**src/rtl/mem_loader_pkg.sv**
```systemverilog
// Boot loader shared definitions: stream header field layout,
// target encodings and a header decode helper.
package mem_loader_pkg;

  localparam int LDR_TGT_BIT  = 31;
  localparam int LDR_LAST_BIT = 30;
  localparam int LDR_CNT_MSB  = 24;
  localparam int LDR_CNT_LSB  = 16;
  localparam int LDR_ADDR_MSB = 9;
  localparam int LDR_ADDR_LSB = 0;

  localparam int LDR_CNT_W =
    LDR_CNT_MSB - LDR_CNT_LSB + 1;

  localparam logic LDR_TGT_IMEM = 1'b0;
  localparam logic LDR_TGT_DMEM = 1'b1;

  typedef struct packed {
    logic                 tgt;
    logic                 last;
    logic [LDR_CNT_W-1:0] cnt;
  } ldr_hdr_t;

  function automatic ldr_hdr_t ldr_decode(
    input logic [31:0] w
  );
    ldr_hdr_t h;
    h.tgt  = w[LDR_TGT_BIT];
    h.last = w[LDR_LAST_BIT];
    h.cnt  = w[LDR_CNT_MSB:LDR_CNT_LSB];
    return h;
  endfunction

endpackage

```
**src/rtl/mem_loader.sv**
```systemverilog
// Streams header + payload words into the instruction and data BRAMs,
// then releases the core by raising load_done / dropping pc_stall.
module mem_loader
  import mem_loader_pkg::*;
#(
  parameter int ADDR_WIDTH = 10,
  parameter int DATA_WIDTH = 32,
  parameter int MAX_WORDS  = 256
) (
  input  logic                  clk,
  input  logic                  rst,
  input  logic [DATA_WIDTH-1:0] s_data,
  input  logic                  s_valid,
  output logic                  s_ready,
  output logic [ADDR_WIDTH-1:0] i_w_addr,
  output logic [DATA_WIDTH-1:0] i_w_dat,
  output logic                  i_w_enb,
  output logic [ADDR_WIDTH-1:0] d_w_addr,
  output logic [DATA_WIDTH-1:0] d_w_dat,
  output logic                  d_w_enb,
  output logic                  load_done,
  output logic                  pc_stall,
  output logic                  rd_enb,
  output logic                  load_err
);

  typedef enum logic [1:0] {
    S_HDR,
    S_DATA,
    S_DONE,
    S_ERR
  } state_t;

  localparam logic [LDR_CNT_W-1:0] MAX_CNT =
    LDR_CNT_W'(MAX_WORDS);

  state_t                state_q, state_d;
  logic                  tgt_q, tgt_d;
  logic                  last_q, last_d;
  logic [LDR_CNT_W-1:0]  cnt_q, cnt_d;
  logic [ADDR_WIDTH-1:0] addr_q, addr_d;

  logic                  s_ready_q, s_ready_d;
  logic [ADDR_WIDTH-1:0] i_w_addr_q, i_w_addr_d;
  logic [DATA_WIDTH-1:0] i_w_dat_q, i_w_dat_d;
  logic                  i_w_enb_q, i_w_enb_d;
  logic [ADDR_WIDTH-1:0] d_w_addr_q, d_w_addr_d;
  logic [DATA_WIDTH-1:0] d_w_dat_q, d_w_dat_d;
  logic                  d_w_enb_q, d_w_enb_d;
  logic                  load_done_q, load_done_d;
  logic                  pc_stall_q, pc_stall_d;
  logic                  rd_enb_q, rd_enb_d;
  logic                  load_err_q, load_err_d;

  ldr_hdr_t hdr;
  logic     accept;
  logic     hdr_zero;
  logic     hdr_big;
  logic     done_d;

  always_comb begin
    hdr      = ldr_decode(s_data[31:0]);
    accept   = s_valid && s_ready_q;
    hdr_zero = (hdr.cnt == '0);
    hdr_big  = (hdr.cnt > MAX_CNT);

    state_d    = state_q;
    tgt_d      = tgt_q;
    last_d     = last_q;
    cnt_d      = cnt_q;
    addr_d     = addr_q;
    i_w_addr_d = i_w_addr_q;
    i_w_dat_d  = i_w_dat_q;
    i_w_enb_d  = 1'b0;
    d_w_addr_d = d_w_addr_q;
    d_w_dat_d  = d_w_dat_q;
    d_w_enb_d  = 1'b0;

    unique case (state_q)
      S_HDR: begin
        if (accept) begin
          unique case (1'b1)
            hdr_zero && hdr.last:
              state_d = S_DONE;
            hdr_zero && !hdr.last:
              state_d = S_HDR;
            hdr_big:
              state_d = S_ERR;
            default: begin
              tgt_d   = hdr.tgt;
              last_d  = hdr.last;
              cnt_d   = hdr.cnt;
              addr_d  = {s_data[ADDR_WIDTH-1:2], 2'b00};
              state_d = S_DATA;
            end
          endcase
        end
      end
      S_DATA: begin
        if (accept) begin
          if (tgt_q == LDR_TGT_DMEM) begin
            d_w_enb_d  = 1'b1;
            d_w_addr_d = addr_q;
            d_w_dat_d  = s_data;
          end else begin
            i_w_enb_d  = 1'b1;
            i_w_addr_d = addr_q;
            i_w_dat_d  = s_data;
          end
          // address wraps naturally at the BRAM size
          addr_d = addr_q + ADDR_WIDTH'(4);
          cnt_d  = cnt_q - LDR_CNT_W'(1);
          if (cnt_q == LDR_CNT_W'(1))
            state_d = last_q ? S_DONE : S_HDR;
        end
      end
      S_DONE: ;
      S_ERR:  ;
    endcase

    // hold done back one cycle behind the final write strobe
    done_d      = (state_d == S_DONE) &&
                  !(i_w_enb_d || d_w_enb_d);
    load_done_d = done_d;
    rd_enb_d    = done_d;
    pc_stall_d  = !done_d;
    load_err_d  = (state_d == S_ERR);
    s_ready_d   = (state_d == S_HDR) ||
                  (state_d == S_DATA);
  end

  always_ff @(posedge clk) begin
    if (rst) begin
      state_q     <= S_HDR;
      tgt_q       <= LDR_TGT_IMEM;
      last_q      <= 1'b0;
      cnt_q       <= '0;
      addr_q      <= '0;
      s_ready_q   <= 1'b0;
      i_w_addr_q  <= '0;
      i_w_dat_q   <= '0;
      i_w_enb_q   <= 1'b0;
      d_w_addr_q  <= '0;
      d_w_dat_q   <= '0;
      d_w_enb_q   <= 1'b0;
      load_done_q <= 1'b0;
      pc_stall_q  <= 1'b1;
      rd_enb_q    <= 1'b0;
      load_err_q  <= 1'b0;
    end else begin
      state_q     <= state_d;
      tgt_q       <= tgt_d;
      last_q      <= last_d;
      cnt_q       <= cnt_d;
      addr_q      <= addr_d;
      s_ready_q   <= s_ready_d;
      i_w_addr_q  <= i_w_addr_d;
      i_w_dat_q   <= i_w_dat_d;
      i_w_enb_q   <= i_w_enb_d;
      d_w_addr_q  <= d_w_addr_d;
      d_w_dat_q   <= d_w_dat_d;
      d_w_enb_q   <= d_w_enb_d;
      load_done_q <= load_done_d;
      pc_stall_q  <= pc_stall_d;
      rd_enb_q    <= rd_enb_d;
      load_err_q  <= load_err_d;
    end
  end

  assign s_ready   = s_ready_q;
  assign i_w_addr  = i_w_addr_q;
  assign i_w_dat   = i_w_dat_q;
  assign i_w_enb   = i_w_enb_q;
  assign d_w_addr  = d_w_addr_q;
  assign d_w_dat   = d_w_dat_q;
  assign d_w_enb   = d_w_enb_q;
  assign load_done = load_done_q;
  assign pc_stall  = pc_stall_q;
  assign rd_enb    = rd_enb_q;
  assign load_err  = load_err_q;

endmodule
```
**config.mk**
```make
export PLATFORM = asap7
export DESIGN_NAME = mem_loader
export DESIGN_NICKNAME = d
export VERILOG_FILES = /design/src/rtl/mem_loader_pkg.sv /design/src/rtl/mem_loader.sv
export SDC_FILE = /design/constraint.sdc
export NUM_CORES = 1
export LEC_CHECK = 0
export BUFFER_PORTS_ARGS = -buffer_cell BUFx2_ASAP7_75t_R
export CAP_MARGIN = 20
export CELL_PAD_IN_SITES_DETAIL_PLACEMENT = 1
export CELL_PAD_IN_SITES_GLOBAL_PLACEMENT = 2
export CORE_MARGIN = 1
export CORE_UTILIZATION = 35
export CORNER = WC
export CTS_BUF_LIST = BUFx8_ASAP7_75t_R
export CTS_CLUSTER_SIZE = 28
export DETAILED_ROUTE_END_ITERATION = 6
export PLACE_DENSITY = 0.83
export RECOVER_POWER = 25
export SLEW_MARGIN = 0
export SYNTH_ARGS = -nofsm -noshare
export SYNTH_HDL_FRONTEND = slang
export SYNTH_SLANG_ARGS = --single-unit
```
**constraint.sdc**
```tcl
# times in ps, capacitances in fF
create_clock -name clk -period 540 [get_ports clk]
set_input_delay 27 -clock clk [delete_from_list [all_inputs] [get_ports clk]]
set_output_delay 27 -clock clk [all_outputs]
set_load 5 [all_outputs]
```
==> results by group, run 1 <==
Final layout
  • Fillers: 1367
  • Util after Layout: 39.2%
  • Area grow syn2layout: 10.2%
  • Nets: 720
  • Diodes inserted: 0
  • Commonest cells after routing, fill and taps aside: BUFx2 (155), DFFHQNx1 (106), INVx1 (103), AO21x1 (98), OA211x2 (83)
  • Multi-input gate area: 30.0 sq um
  • Share of layout cells above drive strength 1: 41.4%
  • Most common cell after layout, fill and taps aside: BUFx2
  • Register cell area after layout: 31.2 sq um

Critical path
  • Critical path's top delay family: buffers and inverters
  • Setup CP Type: flip-flop to flip-flop
  • Startpoint Class: flip-flop
  • CP startpoint: s_ready
  • Critical-path cell list: INVx1 -> AND4x1 -> BUFx2 -> AO221x1 -> OR3x1
  • Required @ worst endpoint: 602 ps
  • Crit-path max cell delay: 136 ps
  • Worst EP arrival: 518 ps
  • Worst setup EP type: flip-flop
  • Critical path's slowest cell: BUFx2
  • Buf/Inv on CP: 2
  • Reg2Reg Launch Point: s_ready
  • Worst-path fanout max: 42

Floorplanning
  • DIE HEIGHT: 16.8 um
  • Die width: 16.8 um
  • Starting density of the core: 35.5%
  • Die ar.: 281 sq um
  • Site Rows: 54
  • Core region area: 215 sq um
  • Total I/O pin count: 126

Power and ir drop
  • Seq pwr share: 52.4%
  • Gate power share: 15.1%
  • P_leak: 1160 nW
  • Clk pwr share: 32.6%
  • Int Power: 0.000267 W
  • Sw Pwr: 0.000106 W
  • Switching Share: 28.3%
  • Worst vdd ir: 1.34 mV
  • Power Dens Cells: 4440 nW/um^2

Drt
  • Drt total wl: 1810 um
  • Post-route ant nets: 0
  • Vias per Instance: 6.99
  • DRT Pass-1 Iters: 4
  • Routed len/inst: 2.27 um
  • DR iter-0 viols: 148
  • Vias: 5576
  • DRC violations left: 0

Timing
  • TNS Setup: 0 ps
  • Post-Route Skew: 5.31 ps
  • Final min period: 457 ps
  • Tcrit/Tclk final: 84.5%
  • Least-Margin Pin Slew: 235 ps
  • Pins Over Slew Limit: 0
  • Unrepaired setup endpoints after global routing: no
  • Final WS setup: 83.4 ps
  • Achievable Freq: 2190 MHz
  • Relative slew margins: 26.5%
  • Endpoints failing setup: 0
  • Hold slack final: 4.62 ps
  • Final hold vios: 0

Synth
  • Seq cells post-synth: 107
  • XOR/XNOR Fraction of Synth Area: 0%
  • Yosys warns: 1
  • Compound-Gate Fraction of Synth Area: 29.5%
  • Sequential cell area fraction in the yosys report: 40.9%
  • Syn avg cell area: 0.118 sq um
  • Synth cell types: 30
  • Top cells by area, synth: DFFHQNx1 (41%), BUFx2 (13%), OA211x2 (13%)
  • Post-synthesis simple-gate area fraction: 9.79%
  • Largest area contributor in the synthesized netlist: DFFHQNx1
  • Mapped Cells: 649
  • Top-area cell type share of the netlist area: 40.9%
  • Post-Syn Area: 76.4 sq um
  • Adder-cell share of the synthesized area: 0%
  • Largest family of logic cells by synthesized area: compound AO/OA/AOI/OAI gates

Place
  • Post-Place Setup Slack: 80.7 ps
  • Detail Placement HPWL: 1280 um
  • IO buf count: 121
  • RD Place Congestion: 0.537

Worst hold path
  • HP Start: s_data[16]
  • Worst min-delay path category: input pin to flip-flop

CTS
  • Resized cells post-CTS: 0
  • CTS tree: built
  • Number of H-tree levels: 3
  • Clk sink count: 107
  • Longest Clk Path Bufs: 2
  • Root buf cell: BUFx8
  • Clock insertion delay at the later pin of the skew report: 80 ps
  • Hold-fix buffers, CTS: 20
  • Post-CTS Setup Bufs: 0
  • Worst-path clk slew: 31 ps
  • TritonCTS buffer count: 9

Flow run
  • Max-Cap Viols: 0

Global route
  • First-pass GRT wire length: 2820 um
  • Gr ovfl total: 0
  • Overall Global Routing Usage: 7.81%
  • Vias in the first global route: 5420
  • Largest net degree at the start of global routing: 43

Run status
  • Status: finished, final reports clean
Yosys cell counts, drive strengths merged:
cell type  instances
BUF              142
DFFHQN           107
INV              105
AO21              98
OA211             83
NAND2             14
NOR2              14
AND2              11
AND3              10
AND4              10
AO32              10
OAI21              7
OR4                7
AOI21              5
OA21               5
OR3                4
AO22               3
NAND3              3
NOR3               2
OR2                2
AND5               1
AO221              1
AO33               1
AOI211             1
AOI221             1
AOI22              1
TIELO              1
power by group through the flow:
stage | Clock [W] | Sequential [W] | Combinational (W)
after detailed placement | 0 | 0.000203 | 0.0000538
after CTS | 0.000124 | 0.000196 | 0.0000559
after global routing | 0.000129 | 0.000196 | 0.0000592
final | 0.000122 | 0.000196 | 0.0000563
after floorplan | 0 | 0.000202 | 0.0000463
after global placement | 0 | 0.000203 | 0.0000529
path summary, 6_finish.rpt:
path	endpoint	slack, ps	cells past startpoint
min reg2reg	addr_q[9]	99	2
max reg2reg	pc_stall	83	5
min	i_w_dat[16]	5	2
max	pc_stall	83	5
cells by family (layout without fill, tap and decap cells):
group	count (synthesis)	after routing
buf+inv	247	285
compound gates	216	216
flops	107	107
simple gates	78	78
other cells	1	4
layer usage:
layer	routed length (um)	part of all wire, %	GRT usage, %
M6	0	0	0
M3	879	49	15.9
M4	112	6.2	2.21
M2	755	42	17.5
M7	0	0	0
M5	61	3.4	2.28
sequential cells by signal, indices dropped and copies added (netlist names):
register / cells
state_q: 2
pc_stall: 1
rd_enb: 1
d_w_enb: 1
d_w_dat: 32
d_w_addr: 8
i_w_enb: 1
cnt_q: 9
load_err: 1
last_q: 1
i_w_addr: 8
addr_q: 8
i_w_dat: 32
tgt_q: 1
s_ready: 1
worst register-to-register path, delay by kind of cell (launching register included):
family / cells / stage delay (ps)
buf+inv: 2 / 172
simple gates: 2 / 107
compound gates: 1 / 83
flops: 1 / 78
area by class of cell:
cell class | instances | area share [%]
Sequential cell | 107 | 37.1
Multi-Input combinational cell | 294 | 35.7
Timing Repair Buffer | 164 | 14.6
Inverter | 105 | 5.51
Tap cell | 108 | 3.74
Clock buffer | 9 | 1.87
Clock inverter | 7 | 1.37
Tie cell | 4 | 0.208
through the flow:
step / std cells / instance area (sq um) / power [W]
floorplan: 652 / 76.5 / 0.000248
global placement: 754 / 79.4 / 0.000256
detailed placement: 754 / 79.4 / 0.000257
CTS: 790 / 83.6 / 0.000376
global route: 798 / 84.2 / 0.000384
finish: 798 / 84.2 / 0.000374
(Power assumes the default switching activity.)
==> run 2: changes to the inputs <==
--- a/config.mk
+++ b/config.mk
@@ -10,12 +10,12 @@
 export CELL_PAD_IN_SITES_DETAIL_PLACEMENT = 1
 export CELL_PAD_IN_SITES_GLOBAL_PLACEMENT = 2
 export CORE_MARGIN = 1
-export CORE_UTILIZATION = 35
+export CORE_UTILIZATION = 32
 export CORNER = WC
 export CTS_BUF_LIST = BUFx8_ASAP7_75t_R
 export CTS_CLUSTER_SIZE = 28
 export DETAILED_ROUTE_END_ITERATION = 6
-export PLACE_DENSITY = 0.83
+export PLACE_DENSITY = 0.8
 export RECOVER_POWER = 25
 export SLEW_MARGIN = 0
 export SYNTH_ARGS = -nofsm -noshare
==> constraint.sdc (replaced) <==
# times in ps, capacitances in fF
create_clock -name clk -period 376 [get_ports clk]
set_input_delay 18.8 -clock clk [delete_from_list [all_inputs] [get_ports clk]]
set_output_delay 18.8 -clock clk [all_outputs]
set_load 5 [all_outputs]
==> run 2 against run 1 <==
  * Non-clock buffer count up 38
  * Worst setup slack worse by 75 ps
  * Count of clock-buffer cells in the layout unchanged
  * Critical path type unchanged
  * Combinational power up 60%
  * Clock skew up 0.66 ps
  * Highest routed layer unchanged
  * Largest cell class unchanged
==> results by group, run 2 (synthesis results as in run 1) <==
Final layout
  • Most common cell after layout, fill and taps aside: BUFx2
  • Util after Layout: 37.8% (-1.4 points)
  • Diodes inserted: 0 (unchanged)
  • Commonest cells after routing, fill and taps aside: BUFx2 (178), DFFHQNx1 (106), INVx1 (101), AO21x1 (98), OA211x2 (83)
  • Share of layout cells above drive strength 1: 45.1% (+3.6 points)
  • Fillers: 1439 (+5.3%)
  • Finished Layout Cells: 840 (+5.3%)
  • Nets: 758 (+5.3%)
  • Area grow syn2layout: 15.1%

CTS
  • Clk sink count: 107 (unchanged)
  • Number of H-tree levels: 3 (unchanged)
  • TritonCTS buffer count: 9 (unchanged)
  • Worst-path clk slew: 31 ps (about the same)
  • CTS tree: built
  • Longest Clk Path Bufs: 2 (unchanged)
  • Root buf cell: BUFx8
  • Clock insertion delay at the later pin of the skew report: 80 ps (about the same)

Flow run
  • Max-Cap Viols: 0 (unchanged)

Timing
  • Tcrit/Tclk final: 97.7% (+13 points)
  • Final min period: 367 ps (-89.3 ps)
  • Unrepaired setup endpoints after global routing: yes
  • Final hold vios: 0 (unchanged)
  • Pins Over Slew Limit: 0 (unchanged)
  • Final WS setup: 8.72 ps (-74.7 ps)
  • Achievable Freq: 2720 MHz (+24%)
  • Endpoints failing setup: 0 (unchanged)
  • Relative slew margins: 35.1% (+8.6 points)
  • Least-Margin Pin Slew: 208 ps (-27.5 ps)
  • Post-Route Skew: 5.97 ps (+0.659 ps)

Floorplanning
  • Die width: 17.4 um (+4.0%)
  • Starting density of the core: 32.8% (-2.7 points)
  • Site Rows: 56 (+3.7%)
  • DIE HEIGHT: 17.4 um (+4.0%)
  • Die ar.: 304 sq um (+8.2%)
  • Core region area: 233 sq um (+8.3%)
  • Total I/O pin count: 126 (unchanged)

Power and ir drop
  • Worst vdd ir: 2.19 mV (+63%)
  • Total power: 0.000543 W (+45%)
  • P_leak: 1260 nW (+8.9%)
  • Power Dens Cells: 6180 nW/um^2 (+39%)

Critical path
  • Worst setup EP type: flip-flop
  • Critical path's slowest cell: DFFHQNx1
  • Required @ worst endpoint: 436 ps (-166 ps)
  • Worst EP arrival: 427 ps (-91 ps)
  • Worst-path fanout max: 8 (-81%)
  • Crit-path max cell delay: 89 ps (-47 ps)
  • Buf/Inv on CP: 3 (+1)
  • Critical-path cell list: BUFx3 -> AND2x2 -> OAI21x1 -> BUFx2 -> NAND3x1 -> BUFx6f -> AO21x1 -> AO32x1
  • Startpoint Class: flip-flop
  • Setup CP Type: flip-flop to flip-flop
  • Critical path's top delay family: buffers and inverters

Place
  • IO buf count: 121 (unchanged)
  • Detail Placement HPWL: 1400 um (+9.2%)
  • Post-Place Setup Slack: -10.6 ps (-91.3 ps)
  • Placed cell count: 796 (+5.6%)
  • RD Place Congestion: 0.531 (-1.1%)

Global route
  • Overall Global Routing Usage: 7.41% (-0.40 points)
  • Largest net degree at the start of global routing: 38 (-12%)
  • First-pass GRT wire length: 2870 um (+1.9%)
  • Vias in the first global route: 5642 (+4.1%)
  • Gr ovfl total: 0 (unchanged)

Drt
  • Routed len/inst: 2.27 um (about the same)
  • M3 Wirelength: 947 um (+7.7%)
  • Vias: 5786 (+3.8%)
  • Drt total wl: 1900 um (+5.2%)
  • DRT Pass-1 Iters: 4 (unchanged)
  • WL M2: 754 um (-0.13%)
  • Post-route ant nets: 0 (unchanged)
  • DRC violations left: 0 (unchanged)
  • DR iter-0 viols: 116 (-22%)
  • Wire length on M4: 135 um (+21%)
  • Vias per Instance: 6.89 (-1.4%)

Worst hold path
  • Worst min-delay path category: input pin to flip-flop

Run status
  • Status: finished, final reports clean
run 2: cell types whose count changed in the layout (fill, tap and decap cells not counted), sizes merged:
| cell | before | now |
|---|---|---|
| BUF | 173 | 211 |
| CKINVDC | 2 | 1 |
| INV | 110 | 111 |
run 2: cell type report:
type / count / area, sq um / area share [%]
inverter: 105 / 4.67 / 5.31
multi-input combinational: 294 / 30.2 / 34.3
tap: 112 / 3.27 / 3.71
tie: 4 / 0.175 / 0.199
timing repair buffer: 202 / 15.9 / 18.1
clock buffer: 9 / 1.57 / 1.79
sequential: 107 / 31.2 / 35.5
clock inverter: 7 / 0.904 / 1.03
run 2: through the flow:
step	TNS, ps	hold slack [ps]	instance area [sq um]
after global placement	-6.36	76.7	83.0
after floorplan	-25.7	56.6	76.8
after CTS	0	11.5	87.2
after global routing	-2.23	9.08	87.9
final	0	14.0	87.9
after detailed placement	-34.4	76.9	83.0
run 2: per-layer routing:
layer / GRT usage (%) / share of wire, % / vias up
M1: - / - / 2233
M2: 16.3 / 40 / 3179
M3: 15.4 / 50 / 295
M4: 2.12 / 7.1 / 79
M5: 2.20 / 3.5 / 0
M6: 0 / 0 / 0
M7: 0 / 0 / -
run 2: tightest hold or removal path, cell delays in order:
cell and delay, ps:
BUFx2 23, BUFx2 28, OA211x2 47
run 2: worst paths after layout:
| kind | depth (start not counted) | to | from | slack, ps |
|---|---|---|---|---|
| setup / recovery | 8 | addr_q[6] | state_q[0] | 9 |
| hold / removal | 3 | i_w_dat[12] | s_data[12] | 14 |
| setup reg to reg | 8 | addr_q[6] | state_q[0] | 9 |
| hold reg to reg | 2 | addr_q[9] | addr_q[9] | 99 |
run 2: where the power goes:
| part | leakage, nW | internal, W | total (W) | switching [W] |
|---|---|---|---|---|
| clock network | 42.4 | 0.0000739 | 0.000174 | 0.0000997 |
| logic | 945 | 0.0000390 | 0.0000899 | 0.0000500 |
| registers | 274 | 0.000276 | 0.000280 | 0.00000340 |
run 2: repair_timing:
action	in CTS	in global routing
resized for setup	0	12
endpoints found under the setup margin	0	78
hold buffers	24	0
hold endpoints to repair	49	0
setup buffers	0	2
